===== src/rtl/instr_stepper_if.sv =====
// instr_stepper_if: loader/control inputs and CPU-side issue outputs of the sequencer
interface instr_stepper_if #(
   parameter int DATA_W = 16,
   parameter int ADDR_W = 4
);
   logic              wr_en;
   logic [ADDR_W-1:0] wr_addr;
   logic [DATA_W-1:0] wr_data;
   logic [ADDR_W:0]   prog_len;
   logic              start;
   logic              abort;
   logic              step_mode;
   logic              step;
   logic              loop;
   logic [DATA_W-1:0] instr_out;
   logic              instr_valid;
   logic              is_bubble;
   logic [ADDR_W-1:0] pc_out;
   logic              busy;
   logic              done;

   modport master (
      output wr_en, wr_addr, wr_data, prog_len, start, abort, step_mode, step, loop,
      input  instr_out, instr_valid, is_bubble, pc_out, busy, done
   );

   modport slave (
      input  wr_en, wr_addr, wr_data, prog_len, start, abort, step_mode, step, loop,
      output instr_out, instr_valid, is_bubble, pc_out, busy, done
   );
endinterface


===== src/rtl/instr_stepper.sv =====
// instr_stepper: replays a loaded program into the CPU, padding each word with NOP bubbles
module instr_stepper #(
   parameter int                DATA_W    = 16,
   parameter int                DEPTH     = 16,
   parameter int                ADDR_W    = 4,
   parameter logic [DATA_W-1:0] NOP_WORD  = 16'h0800,
   parameter int                NOP_SLOTS = 2
) (
   input logic           clk,
   input logic           rst,
   instr_stepper_if.slave bus
);
   typedef enum logic [2:0] {IDLE, ISSUE, BUBBLE, HOLD, DONE} state_t;

   localparam logic [ADDR_W:0]   DEP   = DEPTH[ADDR_W:0];
   localparam logic [ADDR_W:0]   ONE   = 1;
   localparam logic [ADDR_W-1:0] PC1   = 1;
   localparam logic [2:0]        BLOAD = 3'(NOP_SLOTS - 1);
   localparam bit                HAS_B = NOP_SLOTS != 0;

   state_t            state, nstate;
   logic [DATA_W-1:0] mem [DEPTH];
   logic [ADDR_W-1:0] pc, npc;
   logic [ADDR_W:0]   len, clen;
   logic [2:0]        bcnt;
   logic              smode, idle, start_ok, last, more, slot_end;

   assign bus.pc_out = pc;

   // next state: abort first, then start, then the issue/bubble/hold sequencing
   always_comb begin
      idle     = state == IDLE || state == DONE;
      start_ok = idle && bus.start;
      clen     = bus.prog_len > DEP ? DEP : bus.prog_len;
      last     = {1'b0, pc} + ONE == len;
      more     = !last || bus.loop;
      npc      = start_ok || last ? '0 : pc + PC1;
      slot_end = (state == ISSUE && !HAS_B) || (state == BUBBLE && bcnt == 3'd0);
      nstate   = bus.abort                      ? IDLE :
                 start_ok                       ? (clen == '0 ? DONE : ISSUE) :
                 (state == ISSUE && HAS_B)      ? BUBBLE :
                 slot_end                       ? (!more ? DONE : smode ? HOLD : ISSUE) :
                 (state == HOLD && bus.step)    ? ISSUE : state;
   end

   // program store write port, only while not sequencing
   always_ff @(posedge clk) begin
      if (rst && !bus.abort && bus.wr_en && idle) mem[bus.wr_addr] <= bus.wr_data;
   end

   // state and registered outputs, all derived from the next state
   always_ff @(posedge clk) begin
      if (!rst) begin
         state           <= IDLE;
         bus.instr_out   <= NOP_WORD;
         bus.instr_valid <= 1'b0;
         bus.is_bubble   <= 1'b0;
         bus.busy        <= 1'b0;
         bus.done        <= 1'b0;
         pc              <= '0;
         len             <= '0;
         smode           <= 1'b0;
         bcnt            <= '0;
      end else begin
         state           <= nstate;
         bus.instr_out   <= nstate == ISSUE ? mem[npc] : NOP_WORD;
         bus.instr_valid <= nstate == ISSUE || nstate == BUBBLE;
         bus.is_bubble   <= nstate == BUBBLE;
         bus.busy        <= nstate == ISSUE || nstate == BUBBLE || nstate == HOLD;
         bus.done        <= nstate == DONE;
         if (nstate == ISSUE) pc <= npc;
         if (start_ok && !bus.abort) begin
            len   <= clen;
            smode <= bus.step_mode;
         end
         if (nstate == BUBBLE) bcnt <= state == ISSUE ? BLOAD : bcnt - 3'd1;
      end
   end
endmodule

===== src/flat_wrapper.sv =====
// flat-port wrapper written by rule: the top's interface ports become plain ports
module instr_stepper_flat 
#(
   parameter int                DATA_W    = 16,
   parameter int                DEPTH     = 16,
   parameter int                ADDR_W    = 4,
   parameter logic [DATA_W-1:0] NOP_WORD  = 16'h0800,
   parameter int                NOP_SLOTS = 2
)
  (clk, rst, bus_wr_en, bus_wr_addr, bus_wr_data, bus_prog_len, bus_start, bus_abort, bus_step_mode, bus_step, bus_loop, bus_instr_out, bus_instr_valid, bus_is_bubble, bus_pc_out, bus_busy, bus_done);
  instr_stepper_if #(.DATA_W(DATA_W), .ADDR_W(ADDR_W)) bus_i ();
  input logic clk;
  input logic rst;
  input wire logic [$bits(bus_i.wr_en)-1:0] bus_wr_en;
  input wire logic [$bits(bus_i.wr_addr)-1:0] bus_wr_addr;
  input wire logic [$bits(bus_i.wr_data)-1:0] bus_wr_data;
  input wire logic [$bits(bus_i.prog_len)-1:0] bus_prog_len;
  input wire logic [$bits(bus_i.start)-1:0] bus_start;
  input wire logic [$bits(bus_i.abort)-1:0] bus_abort;
  input wire logic [$bits(bus_i.step_mode)-1:0] bus_step_mode;
  input wire logic [$bits(bus_i.step)-1:0] bus_step;
  input wire logic [$bits(bus_i.loop)-1:0] bus_loop;
  output wire logic [$bits(bus_i.instr_out)-1:0] bus_instr_out;
  output wire logic [$bits(bus_i.instr_valid)-1:0] bus_instr_valid;
  output wire logic [$bits(bus_i.is_bubble)-1:0] bus_is_bubble;
  output wire logic [$bits(bus_i.pc_out)-1:0] bus_pc_out;
  output wire logic [$bits(bus_i.busy)-1:0] bus_busy;
  output wire logic [$bits(bus_i.done)-1:0] bus_done;
  assign bus_i.wr_en = bus_wr_en;
  assign bus_i.wr_addr = bus_wr_addr;
  assign bus_i.wr_data = bus_wr_data;
  assign bus_i.prog_len = bus_prog_len;
  assign bus_i.start = bus_start;
  assign bus_i.abort = bus_abort;
  assign bus_i.step_mode = bus_step_mode;
  assign bus_i.step = bus_step;
  assign bus_i.loop = bus_loop;
  assign bus_instr_out = bus_i.instr_out;
  assign bus_instr_valid = bus_i.instr_valid;
  assign bus_is_bubble = bus_i.is_bubble;
  assign bus_pc_out = bus_i.pc_out;
  assign bus_busy = bus_i.busy;
  assign bus_done = bus_i.done;
  instr_stepper #(.DATA_W(DATA_W), .DEPTH(DEPTH), .ADDR_W(ADDR_W), .NOP_WORD(NOP_WORD), .NOP_SLOTS(NOP_SLOTS)) u_core (.clk(clk), .rst(rst), .bus(bus_i));
endmodule

===== config.mk =====
export PLATFORM = asap7
export DESIGN_NAME = instr_stepper_flat
export DESIGN_NICKNAME = d
export VERILOG_FILES = /design/src/rtl/instr_stepper_if.sv /design/src/rtl/instr_stepper.sv /design/src/flat_wrapper.sv
export SDC_FILE = /design/constraint.sdc
export NUM_CORES = 1
export LEC_CHECK = 0
export BUFFER_PORTS_ARGS = -buffer_cell BUFx2_ASAP7_75t_R
export CORE_MARGIN = 1.5
export CORE_UTILIZATION = 55
export CORNER = BC
export CTS_BUF_LIST = BUFx4_ASAP7_75t_R BUFx8_ASAP7_75t_R
export DETAILED_ROUTE_END_ITERATION = 7
export PLACE_DENSITY = 0.74
export SLEW_MARGIN = 20
export SYNTH_ARGS = -nofsm -noshare
export SYNTH_HDL_FRONTEND = slang
export SYNTH_SLANG_ARGS = --single-unit

===== constraint.sdc =====
# times in ps, capacitances in fF
create_clock -name clk -period 325 [get_ports clk]
set_clock_uncertainty 15 [all_clocks]
set_input_delay 48.75 -clock clk [delete_from_list [all_inputs] [get_ports clk]]
set_output_delay 48.75 -clock clk [all_outputs]
set_load 2 [all_outputs]

==> impl_results.md, run 1 <==
* Run status: finished, final reports clean
* Global routing usage summed across all routing layers at between 10% and 20%
* Routability Congestion at approximately 0.56
* Shortest clock period the worst path allows after layout at between 300 and 400 ps
* Transition time of the tightest slew-check pin at 141 ps
* Seq/Total Area, Yosys at around 44%
* Final number of setup-violating endpoints at 0
* Max-Slew Margin vs Limit at 55.9%
* Pwr dens at 18900 nW/um2
* Resize count post-CTS at 0
* TritonCTS clock tree: built
* Fraction of the cycle the final worst path needs at 96.5%
* Post-DRT Antenna Nets at 0
* Top-level I/O count at 57
* Proportion of netlist area held by the largest area contributor at 44.1%
* Wire length on M4 at 474 um
* Required time of the worst setup path at 366 ps
* Worst setup path endpoint: u_core.bus.instr_out[12]
* Gate count after technology mapping at 1428
* Worst flop-to-flop path endpoint: u_core.bus.instr_out[12]
* Clock root buffer: BUFx4_ASAP7_75t_R
* Flip-flop cell with the highest count after synthesis: DFFHQNx1_ASAP7_75t_R
* Final-report hold violation count at 0
* R2R cell count at 8
* Detailed-routed wire length on M3 at 1.95 mm
* Post-layout instance count excluding filler cells at about 1.6k
* Maximum count of clock buffers along a single path at 3
* Number of maximum-capacitance violations at 0
* Number of remaining DRC errors at 0
* Layout cell share with drive strength beyond 1 at 22.8%
* Peak supply drop at 0.00528 V
* Share of flip-flops with an asynchronous set or reset at 0%
* FF+latch count, synth at 292
* Number of global-route vias before repair at 11.7k
* Synth Cell Area at ~190 um2
* Post-route cell area at 207 um2
* Floorplan die width at 21.7 um
* Syn_nets at ~1.5k
* Average wire length per cell after detail routing at 2.55 um
* Accumulated negative setup slack at 0 ps
* Post-CTS setup repair buffer count at 0
* Hold_sp: bus_abort
* Type of destination of the critical path: flip-flop
* Num CTS Buffers at 35
* Total instance count after detailed placement at approximately 1.5k
* Initial detailed-routing violation count at 400
* Starting density of the core at a little under three fifths
* Launching element type of the critical path: flip-flop
* Drt pass-1 iters at 4
* Pin count of the biggest net entering global routing at 70
* Critical path class: reg -> reg
* Worst-case register-to-register setup slack at roughly 11 ps
* Total of buffers placed on input and output ports at 56
* Launch point of the worst reg-to-reg path: u_core.bus.pc_out[2]
* Tightest Hold Check Type: in -> reg
* H-tree levels at 2
* Overall die height at between 20 and 25 um
* Achievable clock frequency at 3.19 GHz
* Total cell area at the placement stage at roughly 200 um2
* Post-DP HPWL at 2.55 mm
* Count of warnings emitted by yosys at 1
* Worst setup path startpoint: u_core.bus.pc_out[2]
* Wl on M2 at 1.60 mm
* Final wirelength at 4.15 mm
* Count of unique library cells instantiated by Yosys at 37
* Count of vias placed by the detailed router at 13.1k
* Leak pwr at 125 nW
* Relative area change from synthesis to final layout at 7.40%
* Max Transition Viols Final at 0
* Overflow left after global routing at 0
* Hold buffers post-CTS at 29
* Syn avg cell area at 0.135 um2
* Antenna diodes at 0
* Arr. time, crit path at 355 ps
* First-pass GRT wire length at approximately 6.3 mm
* Number of standard-cell rows in the floorplan at 68
* Die outline area at 473 um2
* Cell type of the slowest stage on the worst timing path: DFFHQNx1_ASAP7_75t_R
* List of cells traversed by the critical path: INVx2 -> AND4x1 -> OR3x2 -> AOI21x1 -> BUFx24 -> AO221x1 -> AO32x1 -> OAI22x1
* RSZ-0062 raised after global routing: no
* Detail-routed via count per cell at 8.07
* Biggest area consumer among synthesized cells: DFFHQNx1_ASAP7_75t_R
* Biggest area contributors in the synthesized netlist: DFFHQNx1_ASAP7_75t_R, AO21x1_ASAP7_75t_R, NOR2x1_ASAP7_75t_R, BUFx2_ASAP7_75t_R, AO221x1_ASAP7_75t_R
* Hold depth at 4
* CTS clock-pin slew for the worst setup and hold paths at 12 ps
* Min Hold Slack at between 4 and 5 ps
* Net count, final at 1499
* Insertion delay of the later-clocked pin in the worst-skew pair at just over 70 ps
* Clock sink total at 292
* Core Footprint at 343 um2
* Critical path fanouts, max at 49
* Slowest cell delay on critical path at 58 ps
[routing by layer]
metal | part of all wire, % | global-route usage, % | up-vias
M1 | - | - | 5069
M2 | 38 | 25.1 | 7119
M3 | 47 | 20.3 | 832
M4 | 11 | 2.15 | 103
M5 | 3.2 | 2.49 | 2
M6 | 0 | 0 | 0
M7 | 0 | 0 | -
[power by group]
| group | total [mW] | internal, mW | leakage [nW] | switching [mW] |
|---|---|---|---|---|
| logic | 0.813 | 0.482 | 76.4 | 0.331 |
| registers | 1.97 | 1.78 | 41.5 | 0.190 |
| clock network | 1.14 | 0.654 | 7.32 | 0.486 |
[critical path: cells and delay by family (launching register included)]
family	cells	cell delay, ps
AOI/OAI and AO/OA	4	96
buffers and inverters	2	58
DFF	1	58
and+or+nand+nor	2	47
[cell usage after synthesis, types with 3 or more instances]
cell                  number
AO21x1_ASAP7_75t_R       285
INVx1_ASAP7_75t_R         47
AO32x1_ASAP7_75t_R        29
NAND2x1_ASAP7_75t_R       51
AND2x2_ASAP7_75t_R        75
AND3x1_ASAP7_75t_R        30
OA21x2_ASAP7_75t_R        20
OR2x2_ASAP7_75t_R          3
OR3x1_ASAP7_75t_R          5
OA22x2_ASAP7_75t_R        28
OR5x1_ASAP7_75t_R          9
OAI22x1_ASAP7_75t_R       43
BUFx6f_ASAP7_75t_R         5
XNOR2x2_ASAP7_75t_R        3
AOI221x1_ASAP7_75t_R       5
NOR2x1_ASAP7_75t_R       269
OA211x2_ASAP7_75t_R       10
AO222x2_ASAP7_75t_R        3
AND5x1_ASAP7_75t_R         6
XNOR2x1_ASAP7_75t_R        3
DFFHQNx1_ASAP7_75t_R     292
AND4x1_ASAP7_75t_R         3
AO221x1_ASAP7_75t_R       56
BUFx2_ASAP7_75t_R        120
OR4x1_ASAP7_75t_R          4
AOI21x1_ASAP7_75t_R        9
[placed cells by master (no fill, tap or decap), types with 29 or more instances in the layout]
master                netlist  routed
AO21x1_ASAP7_75t_R        285     285
NAND2x1_ASAP7_75t_R        51      49
BUFx2_ASAP7_75t_R         120      85
NOR2x1_ASAP7_75t_R        269     269
DFFHQNx1_ASAP7_75t_R      292     291
AO221x1_ASAP7_75t_R        56      56
AND3x1_ASAP7_75t_R         30      30
AO32x1_ASAP7_75t_R         29      29
INVx1_ASAP7_75t_R          47      47
AND2x2_ASAP7_75t_R         75      75
BUFx8_ASAP7_75t_R           0      38
OAI22x1_ASAP7_75t_R        43      43
[cell type report]
class | count | area [um2]
tap | 136 | 3.97
clock inverter | 6 | 0.394
inverter | 48 | 2.11
multi-input combinational | 961 | 96.0
sequential | 292 | 85.2
clock buffer | 55 | 8.38
timing repair buffer | 128 | 11.4
fill | 1706 | 136
[worst min-delay path by stage]
stage                       to
6_report       u_core.state[1]
5_1_grt        u_core.state[1]
4_1_cts          u_core.len[0]
3_5_place_dp    u_core.bcnt[2]
3_3_place_gp    u_core.bcnt[2]
2_1_floorplan   u_core.bcnt[2]
[sequential cells by signal (all words and copies together), names as in the netlist, 3 cells and up]
name	cells
u_core.mem	256
u_core.bus.instr_out	16
u_core.len	5
u_core.bus.pc_out	4
u_core.bcnt	3
u_core.state	3
[logic make-up after synthesis]
logic type	after synthesis	synth area share (%)
AO/OA/AOI/OAI	495	27.9
XOR/XNOR	7	0.604
buffers and inverters	175	6.27
flip-flops	292	44.1
AND/OR/NAND/NOR	459	21.2
[per-stage QoR]
stage	power (mW)	util, %	worst slack (ps)
5_1_grt	4.02	60.5	4.56
3_5_place_dp	2.80	57.3	24.3
4_1_cts	3.92	60.5	18.9
2_1_floorplan	2.71	-	38.4
6_report	3.92	60.5	11.4
3_3_place_gp	2.79	57.3	27.3
Note: power is estimated with default switching activity, not from simulation.
==> inputs of run 2 (changes only) <==
--- a/config.mk
+++ b/config.mk
@@ -5,6 +5,7 @@
 export SDC_FILE = /design/constraint.sdc
 export NUM_CORES = 1
 export LEC_CHECK = 0
+export ABC_AREA = 1
 export BUFFER_PORTS_ARGS = -buffer_cell BUFx2_ASAP7_75t_R
 export CORE_MARGIN = 1.5
 export CORE_UTILIZATION = 55
==> run 2 against run 1 <==
The flow now finishes with violations (negative setup slack). Cell area increased by 17%. Utilization is 1.2 points higher. Maximum frequency is 6.1% lower. Critical path type is now reg -> out. Largest cell class unchanged. Largest power group unchanged.
==> impl_results.md, run 2 <==
* Run status: finished with violations
* Violations in the final reports: negative setup slack
* Top-level I/O count at 57
* Clock root buffer: BUFx4_ASAP7_75t_R
* Tightest Hold Check Type: in -> reg
* Detail-routed via count per cell at 7.81
* Hold depth at 4
* Transition time of the tightest slew-check pin at 171 ps
* Synth Cell Area at 221 um2
* Total of buffers placed on input and output ports at 56
* Floorplan die width at 23.0 um
* Relative area change from synthesis to final layout at 9.92%
* Fraction of the cycle the final worst path needs at 103%
* Overall die height at 23.0 um
* H-tree levels at 2
* Gate count after technology mapping at around 1.8k
* Post-DP HPWL at 3.36 mm
* Insertion delay of the later-clocked pin in the worst-skew pair at approximately 73 ps
* Seq/Total Area, Yosys at 38.6%
* Final number of setup-violating endpoints at 2
* Most numerous cell in the Yosys netlist: DFFHQNx1_ASAP7_75t_R
* Number of maximum-capacitance violations at 0
* Number of remaining DRC errors at 0
* Flip-flop cell with the highest count after synthesis: DFFHQNx1_ASAP7_75t_R
* Syn avg cell area at 0.126 um2
* Type of destination of the critical path: output pin
* Clock sink total at 292
* Final-report hold violation count at 0
* Hold_sp: bus_abort
* Required time of the worst setup path at 261 ps
* Sequential cell area at 85.2 um2
* Fillers at 2039
* Final wirelength at 5.21 mm
* Count of unique library cells instantiated by Yosys at 31
* Max Transition Viols Final at 0
* Worst-case register-to-register setup slack at -0.1 ps
* Syn_nets at about 1.8k
* Number of global-route vias before repair at 13.8k
* Commonest cells after routing, fill and taps aside: DFFHQNx1_ASAP7_75t_R, NAND2x1_ASAP7_75t_R, INVx1_ASAP7_75t_R, OA21x2_ASAP7_75t_R, AO21x1_ASAP7_75t_R
* Flip-flop count of the largest register after layout at 256
* Antenna diodes at 0
* Leak pwr at 164 nW
* Count of vias placed by the detailed router at 15.6k
* Post-route cell area at 243 um2
* R2R cell count at 16
* Peak supply drop at 0.00487 V
* Starting density of the core at 56.1%
* Critical path class: reg -> out
* Register name with the most flops: u_core.mem
* Place WS at -1.47 ps
* Most common library cell in the layout ignoring fill and taps: DFFHQNx1_ASAP7_75t_R
* FF+latch count, synth at 292
* Layout cell share with drive strength beyond 1 at 23.6%
* Number of standard-cell rows in the floorplan at 73
* Routability Congestion at 0.595
* Regs by FF count: u_core.mem x256, u_core.bus.instr_out x16, u_core.len x5
* RSZ-0062 raised after global routing: yes
* Shortest clock period the worst path allows after layout at approximately 330 ps
* Launch point of the worst reg-to-reg path: u_core.bus.pc_out[1]
* CTS clock-pin slew for the worst setup and hold paths at 12 ps
* Achievable clock frequency at around 3.0 GHz
* Launching element type of the critical path: flip-flop
* Post-DRT Antenna Nets at 0
* Min Hold Slack at 5.07 ps
* Overflow left after global routing at 0
* Proportion of netlist area held by the largest area contributor at 38.6%
* Pwr dens at 15500 nW/um2
* Initial detailed-routing violation count at 290
* Top post-synthesis cells by count: DFFHQNx1_ASAP7_75t_R, NAND2x1_ASAP7_75t_R, INVx1_ASAP7_75t_R
* Worst flop-to-flop path endpoint: u_core.bus.instr_out[14]
* First-pass GRT wire length at 7.63 mm
* Max-Slew Margin vs Limit at 46.5%
* Global routing usage summed across all routing layers at between 10% and 20%
* Arr. time, crit path at 270 ps
* Average wire length per cell after detail routing at 2.61 um
* TritonCTS clock tree: built
* Drt pass-1 iters at 4
* Core Footprint at around 390 um2
* Biggest area contributors in the synthesized netlist: DFFHQNx1_ASAP7_75t_R, NAND2x1_ASAP7_75t_R, OA21x2_ASAP7_75t_R, AOI21x1_ASAP7_75t_R, AO21x1_ASAP7_75t_R
* Biggest area consumer among synthesized cells: DFFHQNx1_ASAP7_75t_R
* Share of flip-flops with an asynchronous set or reset at 0%
* Total cell area at the placement stage at 227 um2
* Pin count of the biggest net entering global routing at 53
* Die outline area at 531 um2
* Setup slack of the critical path after layout at -8.79 ps
* Num CTS Buffers at 36
* Count of warnings emitted by yosys at 1
* Critical path fanouts, max at 52
* Net count, final at 1865
* Area of combinational cells with multiple inputs at 119 um2
* Maximum count of clock buffers along a single path at 3
* Terminating pin of the worst hold path: u_core.state[1]
run 2: how the worst max path moves through the flow:
| stage | from | end | slack [ps] | cells after the start |
|---|---|---|---|---|
| floorplan | u_core.bus.pc_out[1] | u_core.bus.instr_out[10] | 22 | 14 |
| global placement | u_core.bus.pc_out[0] | u_core.bus.instr_out[1] | 0.2 | 14 |
| detailed placement | u_core.bus.pc_out[0] | u_core.bus.instr_out[1] | -1 | 14 |
| CTS | u_core.bus.pc_out[0] | u_core.bus.instr_out[13] | 0.3 | 15 |
| global route | u_core.bus.pc_out[1] | u_core.bus.instr_out[11] | -9 | 15 |
| finish | u_core.bus.pc_out[0] | bus_pc_out[0] | -9 | 5 |
run 2: kinds of logic (layout without fill, tap and decap cells):
kind of cell	after synthesis	in the layout	share of synthesized area, %
AOI/OAI and AO/OA	541	541	25.6
xor gates and xnor gates	7	7	0.515
buffers and inverters	298	394	8.02
DFF	292	292	38.6
and+or+nand+nor	617	617	27.3
run 2: repair_timing:
action	4_1_cts	5_1_grt
gates cloned	0	10
pin swaps	0	17
hold buffers	31	0
setup buffers	0	13
resized for setup	2	36
endpoints found under the setup margin	2	17
endpoints found under the hold margin	160	0
run 2: critical path: stages (launching register included):
cell                  delay [ps]
DFFHQNx2_ASAP7_75t_R          46
BUFx3_ASAP7_75t_R             20
BUFx10_ASAP7_75t_R            23
INVx8_ASAP7_75t_R             18
BUFx10_ASAP7_75t_R            23
BUFx2_ASAP7_75t_R             22
run 2: where the power goes:
group          leakage, nW  switching (mW)  internal, mW
Combinational          114           0.477         0.405
Clock                 7.12           0.485         0.643
Sequential            42.9           0.108          1.64
Total                  164            1.07          2.69
run 2: area by class of cell:
type                    count  area share (%)
multi-input cells        1165            49.1
repair buffers            177            7.61
clock inverters             3          0.0781
well taps                 146            1.75
inverters                 160            3.00
flip-flops and latches    292            35.1
clock buffers              54            3.41
run 2: through the flow:
step / utilization [%] / instances / TNS (ps) / total power, mW
3_5_place_dp: 57.6 / 1886 / -2.78 / 2.62
6_report: 61.7 / 1997 / -8.93 / 3.76
3_3_place_gp: 57.6 / 1886 / 0 / 2.61
5_1_grt: 61.7 / 1997 / -86.6 / 3.85
4_1_cts: 60.4 / 1974 / 0 / 3.72
2_1_floorplan: - / 1755 / 0 / 2.50
run 2: layer usage:
layer / part of all wire [%] / track usage [%] / vias to the layer above / wire length, um
M7: 0 / 0 / - / 0
M6: 0.096 / 0 / 0 / 5
M5: 2.7 / 2.68 / 4 / 141
M4: 11 / 2.26 / 115 / 586
M3: 48 / 22.8 / 1033 / 2500
M2: 38 / 27.2 / 8557 / 1980
M1: - / - / 5896 / -
==> inputs of run 3 (changes only) <==
--- a/config.mk
+++ b/config.mk
@@ -5,12 +5,12 @@
 export SDC_FILE = /design/constraint.sdc
 export NUM_CORES = 1
 export LEC_CHECK = 0
-export ABC_AREA = 1
+export ABC_AREA = 0
 export BUFFER_PORTS_ARGS = -buffer_cell BUFx2_ASAP7_75t_R
 export CORE_MARGIN = 1.5
 export CORE_UTILIZATION = 55
 export CORNER = BC
-export CTS_BUF_LIST = BUFx4_ASAP7_75t_R BUFx8_ASAP7_75t_R
+export CTS_BUF_LIST = BUFx8_ASAP7_75t_R
 export DETAILED_ROUTE_END_ITERATION = 7
 export PLACE_DENSITY = 0.74
 export SLEW_MARGIN = 20
==> run 3 against run 2 <==
The flow now finishes without violations. Maximum frequency is 5.3% higher. Combinational power fell by 8.6%. Setup slack gained 17 ps. Utilization is 1.7 points lower. Clock power about the same. Via count fell by 17%. Routed wire length down 21%. Sequential share of layout area rose by 6.4 points. Critical path depth grew 3. Critical path type is now reg -> reg. Critical endpoint is now u_core.bus.instr_out[8].
==> impl_results.md, run 3 (synthesis gave the netlist of run 1 again) <==
* Final wirelength at approximately 4.1 mm
* Antenna diodes at 0
* Regs by FF count: u_core.mem x256, u_core.bus.instr_out x16, u_core.len x5
* First-pass GRT wire length at around 6.3 mm
* Commonest cells after routing, fill and taps aside: DFFHQNx1_ASAP7_75t_R, AO21x1_ASAP7_75t_R, NOR2x1_ASAP7_75t_R
* Starting density of the core at 56.3%
* CTS clock-pin slew for the worst setup and hold paths at 12 ps
* Number of standard-cell rows in the floorplan at 68
* Clock sink total at 292
* Worst-case register-to-register setup slack at 8 ps
* Post-CTS setup repair buffer count at 0
* Routability Congestion at 0.562
* Drt pass-1 iters at 4
* Relative area change from synthesis to final layout at 6.39%
* Count of vias placed by the detailed router at ~13k
* Die outline area at approximately 470 um2
* Average wire length per cell after detail routing at 2.57 um
* Arr. time, crit path at about 350 ps
* Post-DRT Antenna Nets at 0
* Required time of the worst setup path at 357 ps
* Power after layout at 3.87 mW
* H-tree levels at 2
* Layout cell share with drive strength beyond 1 at 20.8%
* Most common library cell in the layout ignoring fill and taps: DFFHQNx1_ASAP7_75t_R
* Wire length on M4 at 450 um
* Number of remaining DRC errors at 0
* Peak supply drop at 0.00534 V
* Global routing usage summed across all routing layers at 10.2%
* Launching element type of the critical path: flip-flop
* Launch point of the worst reg-to-reg path: u_core.bus.pc_out[2]
* RSZ-0062 raised after global routing: no
* Floorplan die width at 21.7 um
* Number of global-route vias before repair at 11.5k
* Worst flop-to-flop path endpoint: u_core.bus.instr_out[8]
* TritonCTS clock tree: built
* Total instance count after detailed placement at 1536
* Register name with the most flops: u_core.mem
* Initial detailed-routing violation count at 383
* Pwr dens at about 19000 nW/um2
* Maximum count of clock buffers along a single path at 3
* Type of destination of the critical path: flip-flop
* Pin count of the biggest net entering global routing at 70
* Post-DP HPWL at between 2 and 3 mm
* Accumulated negative setup slack at 0 ps
* Hold buffers post-CTS at 7
* Min Hold Slack at 3.85 ps
* Fraction of the cycle the final worst path needs at 97.5%
* Place WS at 24.3 ps
* Detail-routed via count per cell at 8.07
* Total of buffers placed on input and output ports at 56
* Wl on M2 at 1.61 mm
* Resize count post-CTS at 0
* Setup slack of the critical path after layout at 8.15 ps
* Leak pwr at 124 nW
* Flip-flop count of the largest register after layout at approximately 260
* Worst setup path endpoint: u_core.bus.instr_out[8]
* Overall die height at approximately 22 um
* Post-layout instance count excluding filler cells at 1604
* Achievable clock frequency at between 3 and 4 GHz
* Max Transition Viols Final at 0
* Critical path fanouts, max at 55
* Detailed-routed wire length on M3 at 1.91 mm
* Insertion delay of the later-clocked pin in the worst-skew pair at between 60 and 70 ps
* Clock root buffer: BUFx8_ASAP7_75t_R
* Run status: finished, final reports clean
* R2R cell count at 8
* Transition time of the tightest slew-check pin at 151 ps
* Final-report hold violation count at 0
* Number of maximum-capacitance violations at 0
* Tightest Hold Check Type: in -> reg
* Max-Slew Margin vs Limit at 52.9%
* Final number of setup-violating endpoints at 0
* Overflow left after global routing at 0
* Net count, final at 1477
* Critical path class: reg -> reg
* Top-level I/O count at 57
* Core Footprint at 343 um2
* Shortest clock period the worst path allows after layout at 317 ps
* Worst setup path startpoint: u_core.bus.pc_out[2]
* Num CTS Buffers at 35
-- run 3: critical path, stage by stage (launching register included) --
cell and delay [ps]:
DFFHQNx1_ASAP7_75t_R 58, INVx2_ASAP7_75t_R 28, AND4x1_ASAP7_75t_R 26, OR3x2_ASAP7_75t_R 20
AOI21x1_ASAP7_75t_R 25, BUFx24_ASAP7_75t_R 31, AO221x1_ASAP7_75t_R 35, AO32x1_ASAP7_75t_R 25
OAI22x1_ASAP7_75t_R 11
-- run 3: worst min path at each step --
stage / slack [ps] / endpoint / cells past startpoint / from
final: 4 / u_core.smode / 3 / bus_step_mode
after CTS: 1 / u_core.smode / 3 / bus_step_mode
after detailed placement: 25 / u_core.bcnt[2] / 1 / u_core.bcnt[2]
after global placement: 24 / u_core.bcnt[2] / 1 / u_core.bcnt[2]
after global routing: 0.9 / u_core.smode / 3 / bus_step_mode
after floorplan: 23 / u_core.bcnt[2] / 1 / u_core.bcnt[2]
-- run 3: through the flow --
stage               utilization [%]  instance area (um2)
floorplan                         -                  193
global placement               57.3                  197
detailed placement             57.3                  197
CTS                            59.9                  205
global route                   59.9                  205
finish                         59.9                  205
-- run 3: final cells by class --
cell class | instances | area (um2)
Inverter | 48 | 2.11
Sequential cell | 292 | 85.2
Timing Repair Buffer | 106 | 9.81
Clock inverter | 18 | 0.919
Fill cell | 1712 | 138
Clock buffer | 43 | 7.52
Tap cell | 136 | 3.97
Multi-Input combinational cell | 961 | 96.0
-- run 3: per-layer routing --
| metal | vias up | track usage, % | share of wire (%) |
|---|---|---|---|
| M1 | 5024 | - | - |
| M2 | 7095 | 24.8 | 39 |
| M3 | 723 | 19.9 | 46 |
| M4 | 99 | 2.35 | 11 |
| M5 | 2 | 2.75 | 3.7 |
| M6 | 2 | 0 | 0 |
| M7 | - | 0 | 0.048 |
-- run 3: report_power, final --
part           total (mW)  switching (mW)  internal, mW
Sequential           1.97           0.190          1.78
Clock                1.10           0.492         0.610
Combinational       0.806           0.329         0.477
